**config.mk**
```make
export PLATFORM = ihp-sg13g2
export DESIGN_NAME = ej32_dstack
export DESIGN_NICKNAME = d
export VERILOG_FILES = /design/src/rtl/ej32_pkg.sv /design/src/rtl/bram_dp.sv /design/src/rtl/ej32_dstack.sv
export SDC_FILE = /design/constraint.sdc
export NUM_CORES = 2
export LEC_CHECK = 0
export ABC_AREA = 1
export BUFFER_PORTS_ARGS = -buffer_cell sg13g2_buf_2
export CAP_MARGIN = 15
export CELL_PAD_IN_SITES_DETAIL_PLACEMENT = 1
export CELL_PAD_IN_SITES_GLOBAL_PLACEMENT = 1
export CORE_ASPECT_RATIO = 1.2
export CORE_UTILIZATION = 25
export CTS_BUF_LIST = sg13g2_buf_4 sg13g2_buf_8
export CTS_CLUSTER_DIAMETER = 60
export DETAILED_ROUTE_END_ITERATION = 12
export PLACE_DENSITY = 0.55
export RECOVER_POWER = 50
export SYNTH_ARGS = -nofsm -noshare
export SYNTH_HDL_FRONTEND = slang
export SYNTH_SLANG_ARGS = --single-unit
export TNS_END_PERCENT = 5
```
**constraint.sdc**
```tcl
create_clock -name clk -period 2.2 [get_ports clk]
set_input_delay 0.11 -clock clk [delete_from_list [all_inputs] [get_ports clk]]
set_output_delay 0.11 -clock clk [all_outputs]
set_load 0.01 [all_outputs]
```
**src/rtl/ej32_pkg.sv**
```systemverilog
// Shared types and default sizes for the ej32 data stack.
package ej32_pkg;

  localparam int DSZ_DEFAULT   = 32;
  localparam int DEPTH_DEFAULT = 64;

  typedef enum logic [3:0] {
    sNOP  = 4'd0,
    sPUSH = 4'd1,
    sPOP  = 4'd2,
    sREPL = 4'd3,
    sALU  = 4'd4,
    sDUP  = 4'd5,
    sOVER = 4'd6,
    sSWAP = 4'd7,
    sPICK = 4'd8
  } ss_op_t;

endpackage

```
**src/rtl/bram_dp.sv**
```systemverilog
// Simple dual-port block RAM: one write port and one registered read port,
// both clocked on the falling edge so a read completes half a cycle early.
module bram_dp #(
  parameter int DW    = 32,
  parameter int AW    = 6,
  parameter int WORDS = 62
) (
  input  logic          clk,
  input  logic          we,
  input  logic [AW-1:0] waddr,
  input  logic [DW-1:0] wdata,
  input  logic          re,
  input  logic [AW-1:0] raddr,
  output logic [DW-1:0] rdata
);

  logic [DW-1:0] mem [WORDS];

  // Falling-edge write and registered read.
  always_ff @(negedge clk) begin
    if (we) begin
      mem[waddr] <= wdata;
    end
    if (re) begin
      rdata <= mem[raddr];
    end
  end

endmodule

```
**src/rtl/ej32_dstack.sv**
```systemverilog
// ej32 data stack: TOS/NOS in registers, deeper items in a falling-edge
// block RAM so refill reads land in time for the next rising edge.
module ej32_dstack
  import ej32_pkg::*;
#(
  parameter int DSZ   = DSZ_DEFAULT,
  parameter int DEPTH = DEPTH_DEFAULT,
  localparam int SSZ  = $clog2(DEPTH)
) (
  input  logic           clk,
  input  logic           rst,
  input  logic           en,
  input  logic [3:0]     op,
  input  logic [DSZ-1:0] t_i,
  input  logic [SSZ-1:0] n_i,
  input  logic           clr_i,
  output logic [DSZ-1:0] t_o,
  output logic [DSZ-1:0] s_o,
  output logic [SSZ:0]   depth_o,
  output logic           empty_o,
  output logic           full_o,
  output logic           ovf_o,
  output logic           unf_o,
  output logic [SSZ:0]   hwm_o
);

  localparam logic [SSZ:0]   D_MAX = (SSZ+1)'(DEPTH);
  localparam logic [SSZ:0]   D_ONE = (SSZ+1)'(1);
  localparam logic [SSZ:0]   D_TWO = (SSZ+1)'(2);
  localparam logic [SSZ-1:0] A_ONE = SSZ'(1);
  localparam logic [SSZ-1:0] A_TWO = SSZ'(2);

  logic [DSZ-1:0] t_reg, t_next;
  logic [DSZ-1:0] s_reg, s_next;
  logic [SSZ:0]   depth_reg, depth_next;
  logic [SSZ:0]   hwm_reg, hwm_next;
  logic           ovf_reg, ovf_next;
  logic           unf_reg, unf_next;

  ss_op_t         op_s;
  logic [SSZ:0]   sp_wide;
  logic [SSZ-1:0] sp;
  logic           deep;
  logic           is_push;
  logic [SSZ:0]   need;
  logic [DSZ-1:0] push_val;
  logic           ovf_ev, unf_ev, legal;
  logic           we, re;
  logic [SSZ-1:0] raddr;
  logic [DSZ-1:0] rd_data;

  assign op_s = ss_op_t'(op);

  // Decode: operand requirements, push value and store port control.
  always_comb begin
    is_push  = 1'b0;
    need     = '0;
    push_val = t_i;
    sp_wide  = depth_reg - D_TWO;
    sp       = (depth_reg >= D_TWO) ? sp_wide[SSZ-1:0] : '0;
    deep     = (depth_reg > D_TWO);
    case (op_s)
      sPUSH: begin is_push = 1'b1; push_val = t_i; end
      sDUP:  begin is_push = 1'b1; need = D_ONE; push_val = t_reg; end
      sOVER: begin is_push = 1'b1; need = D_TWO; push_val = s_reg; end
      sPICK: begin
        is_push  = 1'b1;
        need     = {1'b0, n_i} + D_ONE;
        push_val = (n_i == '0) ? t_reg : (n_i == A_ONE) ? s_reg : rd_data;
      end
      sPOP:    need = D_ONE;
      sALU:    need = D_TWO;
      sSWAP:   need = D_TWO;
      default: need = '0;
    endcase
    ovf_ev = is_push && (depth_reg == D_MAX);
    unf_ev = !ovf_ev && (depth_reg < need);
    legal  = !ovf_ev && !unf_ev;
    // The two register-held items never touch the store.
    we     = en && !rst && legal && is_push && (depth_reg >= D_TWO);
    re     = en && !rst && legal &&
             ((((op_s == sPOP) || (op_s == sALU)) && deep) ||
              ((op_s == sPICK) && (n_i >= A_TWO)));
    raddr  = (op_s == sPICK) ? (sp + A_ONE - n_i) : (sp - A_ONE);
  end

  bram_dp #(
    .DW    (DSZ),
    .AW    (SSZ),
    .WORDS (DEPTH - 2)
  ) u_store (
    .clk   (clk),
    .we    (we),
    .waddr (sp),
    .wdata (s_reg),
    .re    (re),
    .raddr (raddr),
    .rdata (rd_data)
  );

  // Next-state for the register pair, depth and status flags.
  always_comb begin
    t_next     = t_reg;
    s_next     = s_reg;
    depth_next = depth_reg;
    if (legal) begin
      if (is_push) begin
        s_next     = t_reg;
        t_next     = push_val;
        depth_next = depth_reg + D_ONE;
      end else begin
        case (op_s)
          sPOP: begin
            t_next     = s_reg;
            s_next     = deep ? rd_data : '0;
            depth_next = depth_reg - D_ONE;
          end
          sALU: begin
            t_next     = t_i;
            s_next     = deep ? rd_data : '0;
            depth_next = depth_reg - D_ONE;
          end
          sREPL: begin
            t_next = t_i;
            if (depth_reg == '0) depth_next = D_ONE;
          end
          sSWAP: begin
            t_next = s_reg;
            s_next = t_reg;
          end
          default: ;
        endcase
      end
    end
    // A same-cycle event beats the clear.
    ovf_next = ovf_ev || (ovf_reg && !clr_i);
    unf_next = unf_ev || (unf_reg && !clr_i);
    if (clr_i || (depth_next > hwm_reg)) hwm_next = depth_next;
    else                                  hwm_next = hwm_reg;
  end

  // State register; reset wins over everything, en gates all updates.
  always_ff @(posedge clk) begin
    if (rst) begin
      t_reg     <= '0;
      s_reg     <= '0;
      depth_reg <= '0;
      hwm_reg   <= '0;
      ovf_reg   <= 1'b0;
      unf_reg   <= 1'b0;
    end else if (en) begin
      t_reg     <= t_next;
      s_reg     <= s_next;
      depth_reg <= depth_next;
      hwm_reg   <= hwm_next;
      ovf_reg   <= ovf_next;
      unf_reg   <= unf_next;
    end
  end

  assign t_o     = t_reg;
  assign s_o     = s_reg;
  assign depth_o = depth_reg;
  assign empty_o = (depth_reg == '0);
  assign full_o  = (depth_reg == D_MAX);
  assign ovf_o   = ovf_reg;
  assign unf_o   = unf_reg;
  assign hwm_o   = hwm_reg;

endmodule

```
==> flow_metrics.py <==
metrics = {
    "setup_path": {
        "path_class": "reg2reg",
        "cp_slowest_cell": "mux2_1",
        "required_ns": 1.53,
        "critPathCaptureType": "flip-flop",
        "worst_path_largest_cell_delay_ns": 0.19,
        "crit_top_cell": "buf_8",
        "start_kind": "flip-flop",
        "arrival_ns": 3.18,
        "r2r_cells": 26,
        "startpoint": "depth_o[4]",
        "worstReg2RegStart": "depth_o[4]",
        "cp_max_fo": 8,
    },
    "sta": {
        "skew_ns": 0.0643,
        "hold_violations": 0,
        "maxSlewViolCount": 0,
        "worst_pin_slew_ns": 0.769,
        "drv_fanout": 3,
        "setup_violations": 2024,
        "rsz0062_at_grt": "yes",
        "setup_ws_ns": -1.65,
        "maxSlewHeadroom": 0.693,
    },
    "synthesis": {
        "synthTopCellsByArea": "dfrbpq_1 52%, o21ai_1 12%, nand2_1 8.4%",
        "ys_warn_count": 1,
        "ys_types": 35,
        "synth-main-ff-cell": "dfrbpq_1",
        "yosysSeqAreaShare": 0.519,
        "syn_area_um2": 198000,
        "synth-seq-cells": 2096,
        "synth_commonest_cells": "2,652 x o21ai_1, 2,302 x nand2_1, 2,096 x dfrbpq_1, 1,381 x a21oi_1, 956 x nor2b_1",
        "avgSynthCellArea_um2": 16.6,
        "synth_most_common_cell": "o21ai_1",
        "netlist_instances": 11900,
        "synth_top_cell_by_area": "dfrbpq_1",
        "netlist.area_leader.share": 0.519,
    },
    "placed_design": {
        "hpwl_um": 420000,
        "place_ws_ns": -2.30,
        "dp_cells": 15600,
        "place_congestion": 0.463,
        "place_area_um2": 230000,
        "port_buffers": 127,
    },
    "drt": {
        "wl_metal3_um": 236000,
        "viasPerCell": 5.29,
        "drt_first_iter_violations": 4536,
        "wire_per_inst_um": 29.9,
        "drt-total-wl_um": 547000,
        "first_pass_iters": 5,
        "drtAntennaViolNets": 0,
        "wl_metal4_um": 12900,
        "wl_metal2_um": 298000,
        "via_count": 96900,
        "drc": 0,
    },
    "grt": {
        "antenna_found_initial": 13,
        "grt_pass1_wl_um": 790000,
        "grt_pass1_vias": 101000,
        "grt_max_degree": 9,
        "overflow": 0,
        "track_usage": 0.0798,
    },
    "floorplan": {
        "core-area_um2": 789000,
        "io-pin-count": 128,
        "row_count": 257,
        "dieArea_um2": 856000,
        "dieHeight_um": 1010,
        "initial_utilization": 0.251,
        "dieWidth_um": 847,
        "nWellTaps": 0,
    },
    "clocking": {
        "cts_tree": "done",
        "clk_pin_slew_worst_paths_ns": 0.03,
        "clock_path_buffers": 4,
        "htreeDepth": 6,
        "cts_made_buffers": 384,
        "cts.sinks": 2096,
        "clk_latency_ns": 0.57,
        "cts-root-buf": "buf_8",
    },
    "finish": {
        "final_area_um2": 258000,
        "drive_gt1_frac": 0.166,
        "syn_to_final_growth_pct": 30.5,
        "nNetsFinal": 18200,
        "stdcell_count": 18300,
    },
    "outcome": {
        "violations": "fanout limit, setup timing",
        "status": "finished, violations left",
    },
    "pwr": {
        "power_uw": 104000,
        "ir_worst_vdd_mv": 16.0,
        "p_per_area_nw_per_um2": 404,
        "p_leak_uw": 32.9,
    },
    "worst_hold_path": {
        "hold_path_class": "in2reg",
        "holdCritStartpoint": "clr_i",
        "hold_depth": 5,
    },
    "job": {
        "max-cap-violations": 0,
    },
}
## worst max-delay path: cells and delay by family, from the launching register on
| kind | cells | cell delay [ns] |
|---|---|---|
| AOI/OAI and AO/OA | 5 | 0.43 |
| xor gates and xnor gates | 1 | 0.14 |
| buffers and inverters | 9 | 0.92 |
| DFF | 1 | 0.18 |
| muxes | 1 | 0.19 |
| and+or+nand+nor | 10 | 0.74 |
## timing repair
action,4_1_cts,5_1_grt
endpoints found under the setup margin,2025,2055
hold endpoints to repair,44,0
pin swaps,191,189
setup buffers,117,58
hold buffers,39,0
resized for setup,473,347
## through the flow
stage	hold WS [ns]	utilization	setup TNS [ns]
2_1_floorplan	0.264	-	-2088.58
3_3_place_gp	0.273	0.291	-2978.43
3_5_place_dp	0.277	0.291	-2980.28
4_1_cts	0.110	0.325	-2428.95
5_1_grt	0.107	0.328	-2799.61
6_report	0.219	0.328	-2440.46
## final timing paths
| path | to | slack, ns |
|---|---|---|
| worst min register to register | u_store.mem[21][29] | 0.28 |
| worst max-delay path | u_store.rdata[6] | -1.65 |
| worst max register to register | u_store.rdata[6] | -1.65 |
| worst min-delay path | unf_o | 0.22 |
## state kept, by name, indices dropped and copies added, names as in the netlist
signal         flops
t_o               32
depth_o            7
s_o               32
hwm_o              7
unf_o              1
u_store.mem     1984
ovf_o              1
u_store.rdata     32
## cell type report
type	instances	area, µm²
Timing Repair Buffer	2925	41900
Clock buffer	430	10100
Antenna cell	9	49.0
Tie cell	2096	15200
Multi-Input combinational cell	8478	75700
Sequential cell	2096	103000
Inverter	148	914
Clock inverter	2127	11900
Fill cell	57400	530000
## routing by layer
layer,share of wire,global-route usage,vias up
Metal1,-,-,52200
Metal2,0.54,0.194,43600
Metal3,0.43,0.128,1042
Metal4,0.024,0.00243,6
Metal5,0.00013,0,-
## where the power goes
group / internal, µW / switching (µW) / total (µW)
Sequential: 52700 / 597 / 53300
Combinational: 7090 / 9330 / 16400
Clock: 17600 / 17000 / 34600
## cells in the final DEF, fill, tap and decap left out, drive strengths merged, types with 16 or more instances in the layout
cell         count
and2            19
tiehi         2096
a21oi         1382
inv           2275
dlygate4sd3     39
buf           3316
a221oi          24
nand2         2581
nand3b          18
nand2b         417
nor3            22
mux2            52
a22oi          122
o21ai         2652
nor2b          956
nand3           86
xnor2           16
dfrbpq        2096
nor2           111
## cell families after synthesis
family	after synthesis	share of synthesized area
AND/OR/NAND/NOR	4215	0.174
AO/OA/AOI/OAI	4191	0.194
flip-flops	2096	0.519
buffers and inverters	1374	0.107
multiplexers	52	0.00477
XOR/XNOR	20	0.00147
other	1	0.0000367
No activity file was read; power rests on OpenSTA's default activity.
